File: config.mk
export PLATFORM = asap7
export DESIGN_NAME = shift_unit_arbiter_flat
export DESIGN_NICKNAME = d
export VERILOG_FILES = /design/src/rtl/shift_arb_pkg.sv /design/src/rtl/shift_unit_arbiter_if.sv /design/src/rtl/rr_arbiter.sv /design/src/rtl/shift_unit_arbiter.sv /design/src/flat_wrapper.sv
export SDC_FILE = /design/constraint.sdc
export NUM_CORES = 1
export LEC_CHECK = 0
export ABC_CLOCK_PERIOD_IN_PS = 448
export BUFFER_PORTS_ARGS = -buffer_cell BUFx2_ASAP7_75t_R
export CAP_MARGIN = 20
export CORE_ASPECT_RATIO = 0.8
export CORE_MARGIN = 0.5
export CORE_UTILIZATION = 25
export CORNER = TC
export CTS_CLUSTER_DIAMETER = 30
export DETAILED_ROUTE_END_ITERATION = 10
export PLACE_DENSITY = 0.49
export SYNTH_ARGS = -nofsm -noshare
export SYNTH_HDL_FRONTEND = slang
export SYNTH_SLANG_ARGS = --single-unit
File: constraint.sdc
# times in ps, capacitances in fF
create_clock -name clock -period 448 [get_ports clock]
set_clock_uncertainty 15 [all_clocks]
set_input_delay 89.6 -clock clock [delete_from_list [all_inputs] [get_ports clock]]
set_output_delay 89.6 -clock clock [all_outputs]
set_load 3 [all_outputs]
File: src/rtl/shift_arb_pkg.sv
// ---------------------------------------------------------------------------
// shift_arb_pkg
// Shared types and helpers for the shift_unit_arbiter block.
//   state_t        : arbiter FSM states (IDLE, SHIFT, DONE)
//   DEFAULT_WIDTH  : default word width (MemoryElementWidth)
//   clamp_amount() : min(amount, width); shifting by >= width yields zero,
//                    so longer shifts never need more than width iterations
// Optional feature macro used by the block: SHIFT_OVERFLOW_EN.
// ---------------------------------------------------------------------------
package shift_arb_pkg;

    typedef enum logic [1:0] {
        IDLE  = 2'd0,
        SHIFT = 2'd1,
        DONE  = 2'd2
    } state_t;

    localparam int DEFAULT_WIDTH = 12;

    // The amount is unsigned; it is zero-extended to 32 bits, so WIDTH is
    // expected to stay at or below 32.
    function automatic int clamp_amount(input logic [31:0] amount, input int width);
        if (amount > 32'(width))
            return width;
        else
            return int'(amount);
    endfunction

endpackage

File: src/rtl/shift_unit_arbiter_if.sv
// ---------------------------------------------------------------------------
// shift_unit_arbiter_if
// Request/response bundle between NREQ program engines, the shared shifter
// and the result consumer.
//   req_valid  [NREQ]        request valid, one per requester
//   req_ready  [NREQ]        accept, at most one bit high
//   req_value  [NREQ][WIDTH] operand, slice i belongs to requester i
//   req_amount [NREQ][WIDTH] unsigned shift amount
//   rsp_valid / rsp_ready    result handshake
//   rsp_id     [IDW]         owner of the result
//   rsp_value  [WIDTH]       shifted result
//   busy                     block not idle
//   rsp_overflow             only with SHIFT_OVERFLOW_EN: a set bit was
//                            shifted out of the word
// Modports: master = requesters + consumer, slave = the arbiter.
// ---------------------------------------------------------------------------
interface shift_unit_arbiter_if #(
    parameter int NREQ  = 4,
    parameter int WIDTH = 12
);
    localparam int IDW = $clog2(NREQ);

    logic [NREQ-1:0]            req_valid;
    logic [NREQ-1:0]            req_ready;
    logic [NREQ-1:0][WIDTH-1:0] req_value;
    logic [NREQ-1:0][WIDTH-1:0] req_amount;
    logic                       rsp_valid;
    logic                       rsp_ready;
    logic [IDW-1:0]             rsp_id;
    logic [WIDTH-1:0]           rsp_value;
    logic                       busy;
`ifdef SHIFT_OVERFLOW_EN
    logic                       rsp_overflow;

    modport master (
        output req_valid, req_value, req_amount, rsp_ready,
        input  req_ready, rsp_valid, rsp_id, rsp_value, busy, rsp_overflow
    );
    modport slave (
        input  req_valid, req_value, req_amount, rsp_ready,
        output req_ready, rsp_valid, rsp_id, rsp_value, busy, rsp_overflow
    );
`else
    modport master (
        output req_valid, req_value, req_amount, rsp_ready,
        input  req_ready, rsp_valid, rsp_id, rsp_value, busy
    );
    modport slave (
        input  req_valid, req_value, req_amount, rsp_ready,
        output req_ready, rsp_valid, rsp_id, rsp_value, busy
    );
`endif
endinterface

File: src/rtl/rr_arbiter.sv
// ---------------------------------------------------------------------------
// rr_arbiter
// Combinational round-robin grant. Searches from i_last_grant+1 with
// wrap-around for the first asserted request. The last-grant pointer itself
// lives in the parent so it only moves on a real accept.
//   i_req        [NREQ]  request vector
//   i_last_grant [IDW]   most recently granted index
//   i_enable             grant allowed this cycle
//   o_grant      [NREQ]  one-hot grant (all zero when disabled / no request)
//   o_grant_idx  [IDW]   index of the granted bit (0 when no grant)
// ---------------------------------------------------------------------------
module rr_arbiter #(
    parameter int NREQ = 4
) (
    input  logic [NREQ-1:0]         i_req,
    input  logic [$clog2(NREQ)-1:0] i_last_grant,
    input  logic                    i_enable,
    output logic [NREQ-1:0]         o_grant,
    output logic [$clog2(NREQ)-1:0] o_grant_idx
);
    localparam int IDW = $clog2(NREQ);

    logic [IDW-1:0] w_idx;

    // Walk the candidates from farthest to nearest; the last hit wins, which
    // leaves the nearest requester after last_grant holding the grant.
    always_comb begin
        o_grant     = '0;
        o_grant_idx = '0;
        w_idx       = '0;
        if (i_enable) begin
            for (int k = NREQ; k >= 1; k--) begin
                w_idx = IDW'((int'(i_last_grant) + k) % NREQ);
                if (i_req[w_idx]) begin
                    o_grant        = '0;
                    o_grant[w_idx] = 1'b1;
                    o_grant_idx    = w_idx;
                end
            end
        end
    end

endmodule

File: src/rtl/shift_unit_arbiter.sv
// ---------------------------------------------------------------------------
// shift_unit_arbiter
// One iterative left shifter shared by NREQ requesters. A round-robin grant
// picks a requester in IDLE, the operand is shifted one bit per cycle in
// SHIFT, and the tagged result is held in DONE until the consumer takes it.
// One operation in flight at a time.
//   clock   rising-edge clock
//   reset   asynchronous active-low reset
//   bus     shift_unit_arbiter_if.slave (requests, response, busy)
// Optional: define SHIFT_OVERFLOW_EN to add bus.rsp_overflow, a sticky flag
// that reports a 1 bit shifted out of the word during the operation.
// ---------------------------------------------------------------------------
module shift_unit_arbiter
    import shift_arb_pkg::*;
#(
    parameter int NREQ  = 4,
    parameter int WIDTH = DEFAULT_WIDTH
) (
    input  logic                 clock,
    input  logic                 reset,
    shift_unit_arbiter_if.slave  bus
);
    localparam int IDW = $clog2(NREQ);
    localparam int CW  = $clog2(WIDTH + 1);

    state_t           r_state;
    state_t           w_state_nxt;
    logic [WIDTH-1:0] r_acc;
    logic [CW-1:0]    r_cnt;
    logic [IDW-1:0]   r_id;
    logic [IDW-1:0]   r_last_grant;

    logic             w_idle;
    logic [NREQ-1:0]  w_grant;
    logic [IDW-1:0]   w_grant_idx;
    logic             w_accept;
    logic [CW-1:0]    w_cnt_init;

    assign w_idle = (r_state == IDLE);

    rr_arbiter #(.NREQ(NREQ)) u_arb (
        .i_req        (bus.req_valid),
        .i_last_grant (r_last_grant),
        .i_enable     (w_idle),
        .o_grant      (w_grant),
        .o_grant_idx  (w_grant_idx)
    );

    // The grant only covers valid requesters, so a grant is an accept.
    assign w_accept   = |(bus.req_valid & w_grant);
    assign w_cnt_init = CW'(clamp_amount(32'(bus.req_amount[w_grant_idx]), WIDTH));

    // ---------------- state register ----------------
    always_ff @(posedge clock or negedge reset) begin
        if (!reset) r_state <= IDLE;
        else        r_state <= w_state_nxt;
    end

    // ---------------- next state ----------------
    always_comb begin
        w_state_nxt = r_state;
        unique case (r_state)
            IDLE:    if (w_accept) w_state_nxt = (w_cnt_init != '0) ? SHIFT : DONE;
            SHIFT:   if (r_cnt == CW'(1)) w_state_nxt = DONE;
            DONE:    if (bus.rsp_ready) w_state_nxt = IDLE;
            default: w_state_nxt = IDLE;
        endcase
    end

    // ---------------- datapath ----------------
    always_ff @(posedge clock or negedge reset) begin
        if (!reset) begin
            r_acc        <= '0;
            r_cnt        <= '0;
            r_id         <= '0;
            r_last_grant <= IDW'(NREQ - 1);
        end else begin
            case (r_state)
                IDLE: begin
                    if (w_accept) begin
                        r_acc        <= bus.req_value[w_grant_idx];
                        r_cnt        <= w_cnt_init;
                        r_id         <= w_grant_idx;
                        r_last_grant <= w_grant_idx;
                    end
                end
                SHIFT: begin
                    r_acc <= r_acc << 1;
                    r_cnt <= r_cnt - CW'(1);
                end
                default: ;
            endcase
        end
    end

`ifdef SHIFT_OVERFLOW_EN
    logic r_ovf;

    // Top bit before each shift step is the bit about to be lost.
    always_ff @(posedge clock or negedge reset) begin
        if (!reset)
            r_ovf <= 1'b0;
        else if (w_idle && w_accept)
            r_ovf <= 1'b0;
        else if (r_state == SHIFT && r_acc[WIDTH-1])
            r_ovf <= 1'b1;
    end

    assign bus.rsp_overflow = (r_state == DONE) & r_ovf;
`endif

    // ---------------- outputs ----------------
    assign bus.req_ready = w_grant;
    assign bus.rsp_valid = (r_state == DONE);
    assign bus.rsp_value = (r_state == DONE) ? r_acc : '0;
    assign bus.rsp_id    = r_id;
    assign bus.busy      = ~w_idle;

endmodule

File: src/flat_wrapper.sv
// flat-port wrapper written by rule: the top's interface ports become plain ports
module shift_unit_arbiter_flat import shift_arb_pkg::*;
#(
    parameter int NREQ  = 4,
    parameter int WIDTH = DEFAULT_WIDTH
)
  (clock, reset, bus_req_valid, bus_req_value, bus_req_amount, bus_rsp_ready, bus_req_ready, bus_rsp_valid, bus_rsp_id, bus_rsp_value, bus_busy);
  shift_unit_arbiter_if #(.NREQ(NREQ), .WIDTH(WIDTH)) bus_i ();
  input  logic clock;
  input  logic reset;
  input wire logic [$bits(bus_i.req_valid)-1:0] bus_req_valid;
  input wire logic [$bits(bus_i.req_value)-1:0] bus_req_value;
  input wire logic [$bits(bus_i.req_amount)-1:0] bus_req_amount;
  input wire logic [$bits(bus_i.rsp_ready)-1:0] bus_rsp_ready;
  output wire logic [$bits(bus_i.req_ready)-1:0] bus_req_ready;
  output wire logic [$bits(bus_i.rsp_valid)-1:0] bus_rsp_valid;
  output wire logic [$bits(bus_i.rsp_id)-1:0] bus_rsp_id;
  output wire logic [$bits(bus_i.rsp_value)-1:0] bus_rsp_value;
  output wire logic [$bits(bus_i.busy)-1:0] bus_busy;
  assign bus_i.req_valid = bus_req_valid;
  assign bus_i.req_value = bus_req_value;
  assign bus_i.req_amount = bus_req_amount;
  assign bus_i.rsp_ready = bus_rsp_ready;
  assign bus_req_ready = bus_i.req_ready;
  assign bus_rsp_valid = bus_i.rsp_valid;
  assign bus_rsp_id = bus_i.rsp_id;
  assign bus_rsp_value = bus_i.rsp_value;
  assign bus_busy = bus_i.busy;
  shift_unit_arbiter #(.NREQ(NREQ), .WIDTH(WIDTH)) u_core (.clock(clock), .reset(reset), .bus(bus_i));
endmodule
==> impl_metrics.tcl, run 1 <==
set metrics [dict create \
    status "finished clean" \
    io-pin-count 123 \
    crit_chain "INVx5 -> OR4x1 -> OA211x2 -> NAND2x2 -> AOI211x1 -> AO211x2 -> OR4x1 -> OAI21x1" \
    cp.arrival_ps 435 \
    cts_resized 0 \
    portBuffers 122 \
    yosysUniqueCellTypes 35 \
    finalSetupViolations 0 \
    fin_area_um2 46.0 \
    wl_per_cell_um 1.89 \
    grt_pass1_wl_um 1530 \
    worstSetupStartpointType "register" \
    htreeDepth 1 \
    die_h_um 11.6 \
    ys_warn_count 1 \
    ant_nets 0 \
    relSlewSlack 0.644 \
    clkSinkCount 22 \
    grt-busiest-layer "M2" \
    cts_made_buffers 3 \
    coreArea_um2 139 \
    finalCritPeriodShare 0.921 \
    clock_latency_ps 54 \
    root_buffer "BUFx4" \
    fin_setup_tns_ps 0 \
    num_rows 39 \
    vias 3283 \
    first_pass_iters 4 \
    drc 0 \
    rr_worst_depth 8 \
    holdCritPathClass "input port to asynchronous set/reset pin" \
    wirelength_um 958 \
    antenna_cells 0 \
    yosysTopAreaCell "DFFASRHQNx1" \
    grtUsagem2 0.182 \
    m4_usage 0.0233 \
    first_global_vias 3336 \
    nets 532 \
    cp_top_family "simple AND/OR/NAND/NOR gates" \
    die_w_um 14.2 \
    p_per_area_nw_per_um2 13900 \
    finalHoldViolCount 0 \
    viasPerCell 6.49 \
    clk_pin_slew_ps 24 \
    cp_num_cells 8 \
    postCtsSetupRepairBufs 0 \
    drive_gt1_frac 0.500 \
    holdWs_ps 32.0 \
    clock.fmax_mhz 2420 \
    drtIter0Drc 85 \
    grt_overflow 0 \
    dp.final_hpwl_um 789 \
    path_buf_inv 1 \
    initial_utilization 0.253 \
    drv_cap 0 \
    slowest_delay_ps 104 \
    crit_fanout 20 \
    gp_congestion 0.579 \
    cp_slowest_cell "DFFASRHQNx1" \
    syn2layout_area_growth_pct 31.2 \
    tritoncts "built" \
    crit_required_ps 471 \
    grt.m3_usage 0.129 \
    cpMostUsedCell "OR4x1" \
    syn_area_um2 35.1 \
    avgSynthCellArea_um2 0.119 \
    power.static_leakage_nw 33.5 \
    yosysTopAreaCellShare 0.238 \
    place_area_um2 45.7 \
    ys_seq_area_frac 0.238 \
    async_reset_ff_frac 1.00 \
    synth_ff_type "DFFASRHQNx1" \
    dp_slack_ps 20.0 \
    cp-end-kind "register" \
    slew_viol_final 0 \
    worst_pin_slew_ps 114 \
    vdd_ir_drop_max_mv 2.71 \
    synth.area.top_cells "DFFASRHQNx1 24%, AND3x1 9.5%, AO21x1 7.7%" \
    period_needed_ps 412 \
    syn_inst 296 \
    synth_seq_cells 22 \
    grt_max_degree 27 \
    die_area_um2 165 \
    rsz0062_at_grt "false" \
    clockBufferDepth 2 \
    track_usage 0.0716 \
    critPathKind "register to register" \
    cts_hold_buf 0 \
    finalWorstSetupSlack_ps 35.6 \
]
==> sequential cells by signal (all words and copies together) (netlist names) <==
signal and cells:
u_core.r_acc 12, u_core.bus.rsp_id 2, u_core.r_state 2, u_core.r_cnt 4, u_core.r_last_grant 2
==> layout by cell type (no fill, tap or decap), drive strengths merged <==
cell type,count
AO21,32
DFFASRHQN,22
INV,27
AOI211,5
OAI21,4
OR4,11
AND2,27
OR2,3
OA31,1
AND4,4
AO22,1
BUF,135
NAND2,12
OA211,17
OR3,14
AND3,38
AO222,1
OAI22,2
AOI21,8
OA22,2
AO211,3
AO221,12
NOR2,8
OA21,17
TIEHI,22
==> report_power, final <==
part	total [W]	internal [W]	switching, W
logic	0.000481	0.000236	0.000245
clock network	0.0000319	0.0000131	0.0000188
registers	0.000128	0.000107	0.0000216
total	0.000641	0.000356	0.000286
==> path summary, 6_finish.rpt <==
kind	start	to	slack, ps
setup / recovery	u_core.r_last_grant[1]	u_core.r_state[1]	36
hold reg to reg	u_core.bus.rsp_id[1]	u_core.bus.rsp_id[1]	41
hold / removal	reset	u_core.bus.rsp_id[1]	32
max in group asynchronous	reset	u_core.r_last_grant[0]	334
setup reg to reg	u_core.r_last_grant[1]	u_core.r_state[1]	36
min in group clock	u_core.bus.rsp_id[1]	u_core.bus.rsp_id[1]	41
==> through the flow <==
stage | cells | power (W) | utilization
3_3_place_gp | 502 | 0.000613 | 0.329
3_5_place_dp | 502 | 0.000614 | 0.329
6_report | 506 | 0.000641 | 0.332
5_1_grt | 506 | 0.000673 | 0.332
2_1_floorplan | 317 | 0.000558 | -
4_1_cts | 506 | 0.000645 | 0.332
==> Yosys cell counts (all sizes together) (5+ instances only) <==
master / count
AND2: 27
OA211: 17
INV: 26
AOI21: 8
OR3: 14
OR4: 11
NOR2: 8
BUF: 25
OA21: 17
NAND2: 12
AO21: 32
AOI211: 5
DFFASRHQN: 22
AND3: 38
AO221: 12
==> kinds of logic (layout without fill, tap and decap cells) <==
kind of cell	Yosys count	after routing	share of synthesized area
buf+inv	51	162	0.106
compound gates	105	105	0.352
simple gates	117	117	0.302
other cells	1	22	0.00125
flops	22	22	0.238
==> cell type report <==
type                            instances  area (um2)
Fill cell                             734        92.7
Clock buffer                            3       0.306
Inverter                               26        1.22
Sequential cell                        22        8.34
Tie cell                               22       0.962
Timing Repair Buffer                  132        9.89
Multi-Input combinational cell        222        23.0
Clock inverter                          1      0.0729
Tap cell                               78        2.27
==> routing by layer <==
metal | vias up | wire length, um | share of wire
M1 | 1322 | - | -
M2 | 1662 | 406 | 0.42
M3 | 241 | 405 | 0.42
M4 | 58 | 108 | 0.11
M5 | 0 | 38 | 0.040
M6 | 0 | 0 | 0
M7 | - | 0 | 0
Note: power is estimated with default switching activity, not from simulation.
==> run 2: changes to the inputs <==
--- a/config.mk
+++ b/config.mk
@@ -17,4 +17,6 @@
 export PLACE_DENSITY = 0.49
 export SYNTH_ARGS = -nofsm -noshare
 export SYNTH_HDL_FRONTEND = slang
+export SYNTH_HIERARCHICAL = 1
+export SYNTH_MINIMUM_KEEP_SIZE = 0
 export SYNTH_SLANG_ARGS = --single-unit
==> impl_metrics.tcl, run 2 <==
set metrics [dict create \
    m2Wirelength_um 418 \
    place_inst 504 \
    cts_made_buffers 3 \
    clock.fmax_mhz 2420 \
    viasPerCell 6.42 \
    syn_area_um2 33.4 \
    crit_fanout 48 \
    layout_commonest_cell "BUFx2" \
    ys_warn_count 34 \
    clk_pin_slew_ps 25 \
    cts_hold_buf 0 \
    drive_gt1_frac 0.449 \
    slew_viol_final 0 \
    worst_pin_slew_ps 146 \
    ys_seq_area_frac 0.249 \
    r2r_start "u_core/r_last_grant[1]" \
    postCtsSetupRepairBufs 0 \
    ant_nets 0 \
    syn_inst 293 \
    synth_seq_cells 22 \
    p_per_area_nw_per_um2 11400 \
    clock_latency_ps 53 \
    wl_m3_um 370 \
    vias 3260 \
    crit_path_start "u_core/r_last_grant[1]" \
    finalCritPeriodShare 0.922 \
    power.static_leakage_nw 33.5 \
    clockBufferDepth 2 \
    crit_required_ps 472 \
    yosysTopAreaCell "DFFASRHQNx1" \
    final_cells 508 \
    drtIter0Drc 58 \
    wirelength_um 911 \
    period_needed_ps 413 \
    root_buffer "BUFx4" \
    regArea_um2 8.34 \
    cts_resized 0 \
    crit_chain "INVx1 -> NAND2x2 -> AO32x1 -> AO21x1 -> OA211x2 -> BUFx10 -> NAND2x1 -> OA211x2 -> OR2x2 -> AND5x1 -> AO31x2" \
    dr_wl_m4_um 91 \
    critPathKind "register to register" \
    die_h_um 11.3 \
    fin_util 0.344 \
    io-pin-count 123 \
    clkSinkCount 22 \
    nFillCells 688 \
    cp_slowest_cell "DFFASRHQNx1" \
    place_area_um2 45.0 \
    drc 0 \
    rsz0062_at_grt "false" \
    finalSetupViolations 0 \
    vdd_ir_drop_max_mv 2.77 \
    dp.final_hpwl_um 754 \
    synth_ff_type "DFFASRHQNx1" \
    cp.arrival_ps 437 \
    coreArea_um2 132 \
    drv_cap 0 \
    reg_top3 "u_core/r_acc (12), u_core/r_cnt (4)" \
    synth.most_common_cell "INVx1" \
    first_global_vias 3015 \
    grt_pass1_wl_um 1420 \
    multi_input_area_um2 21.2 \
    grt_max_degree 49 \
    cp-end-kind "register" \
    track_usage 0.0700 \
    syn2layout_area_growth_pct 35.8 \
    first_pass_iters 4 \
    holdCritPathClass "input port to asynchronous set/reset pin" \
    grt_overflow 0 \
    largest_reg_flops 12 \
    htreeDepth 1 \
    worstSetupStartpointType "register" \
    layout_common_cells "122 x BUFx2, 49 x INVx1, 35 x OA211x2" \
    fin_setup_tns_ps 0 \
    num_rows 38 \
    gp_congestion 0.548 \
    yosysTopAreaCellShare 0.249 \
    antenna_cells 0 \
    die_w_um 13.9 \
    fin_area_um2 45.4 \
    wl_per_cell_um 1.79 \
    relSlewSlack 0.543 \
    async_reset_ff_frac 1.00 \
    synth.area.top_cells "DFFASRHQNx1 25%, OA211x2 12%, NAND2x1 8.9%" \
    cpMostUsedCell "OA211x2" \
    tritoncts "built" \
    yosysUniqueCellTypes 33 \
    synthTopCellsByCount "49 x INVx1, 35 x OA211x2, 34 x NAND2x1" \
    p_total_w 0.000520 \
    die_area_um2 158 \
    regMostFlops "u_core/r_acc" \
    avgSynthCellArea_um2 0.114 \
    slowest_delay_ps 61 \
    initial_utilization 0.254 \
    finalHoldViolCount 0 \
    nets 536 \
    portBuffers 122 \
    status "finished clean" \
]
## run 2: changes by cell type after synthesis, moves of 13 or more
cell	change
NAND2x1	+23
INVx1	+26
AO21x1	-15
OA21x2	-13
AND2x2	-23
OAI21x1	+13
AND3x1	-29
AO22x1	+16
OA211x2	+18
## run 2: cells by family after synthesis
group                  count (synthesis)  share of synthesized area
flip-flops                            22                      0.249
other                                  1                    0.00131
AND/OR/NAND/NOR                      101                      0.279
buffers and inverters                 69                      0.115
AO/OA/AOI/OAI                        100                      0.355
## run 2: area by class of cell
cell class / instances / share of cell area
timing repair buffer: 133 / 0.222
sequential: 22 / 0.184
tap: 76 / 0.0488
clock inverter: 1 / 0.00161
inverter: 50 / 0.0488
tie: 22 / 0.0212
clock buffer: 3 / 0.00674
multi-input combinational: 201 / 0.467
## run 2: critical path, delay by kind of cell (launching register included)
kind | cells | cell delay (ps)
compound gates | 5 | 150
buf+inv | 2 | 68
flops | 1 | 61
simple gates | 4 | 99
## run 2: metal layers
metal / global-route usage / part of all wire / up-vias
M7: 0 / 0 / -
M6: 0 / 0 / 0
M5: 0.0148 / 0.034 / 0
M4: 0.0257 / 0.10 / 58
M3: 0.120 / 0.41 / 216
M2: 0.183 / 0.46 / 1696
M1: - / - / 1290
## run 2: power by group
group	leakage (nW)	internal, W	total (W)	switching (W)
clock	0.435	0.0000131	0.0000320	0.0000189
combinational	29.5	0.000179	0.000378	0.000198
sequential	3.59	0.0000841	0.000110	0.0000256
## run 2: final timing paths
| path | to | slack (ps) | cells past startpoint |
|---|---|---|---|
| setup / recovery | u_core/r_state[1] | 35 | 11 |
| setup reg to reg | u_core/r_state[1] | 35 | 11 |
| hold / removal | u_core/bus.rsp_id[0] | 31 | 1 |
| min in group clock | u_core/r_acc[11] | 43 | 1 |
| max in group asynchronous | u_core/r_last_grant[1] | 331 | 1 |
| hold reg to reg | u_core/r_acc[11] | 43 | 1 |
## run 2: stage by stage
| stage | setup slack [ps] | hold WS (ps) |
|---|---|---|
| after global routing | 23.0 | 32.7 |
| after detailed placement | 3.55 | 44.2 |
| after CTS | 34.0 | 33.3 |
| final | 35.0 | 30.6 |
| after floorplan | 47.2 | 41.8 |
| after global placement | 10.3 | 43.8 |
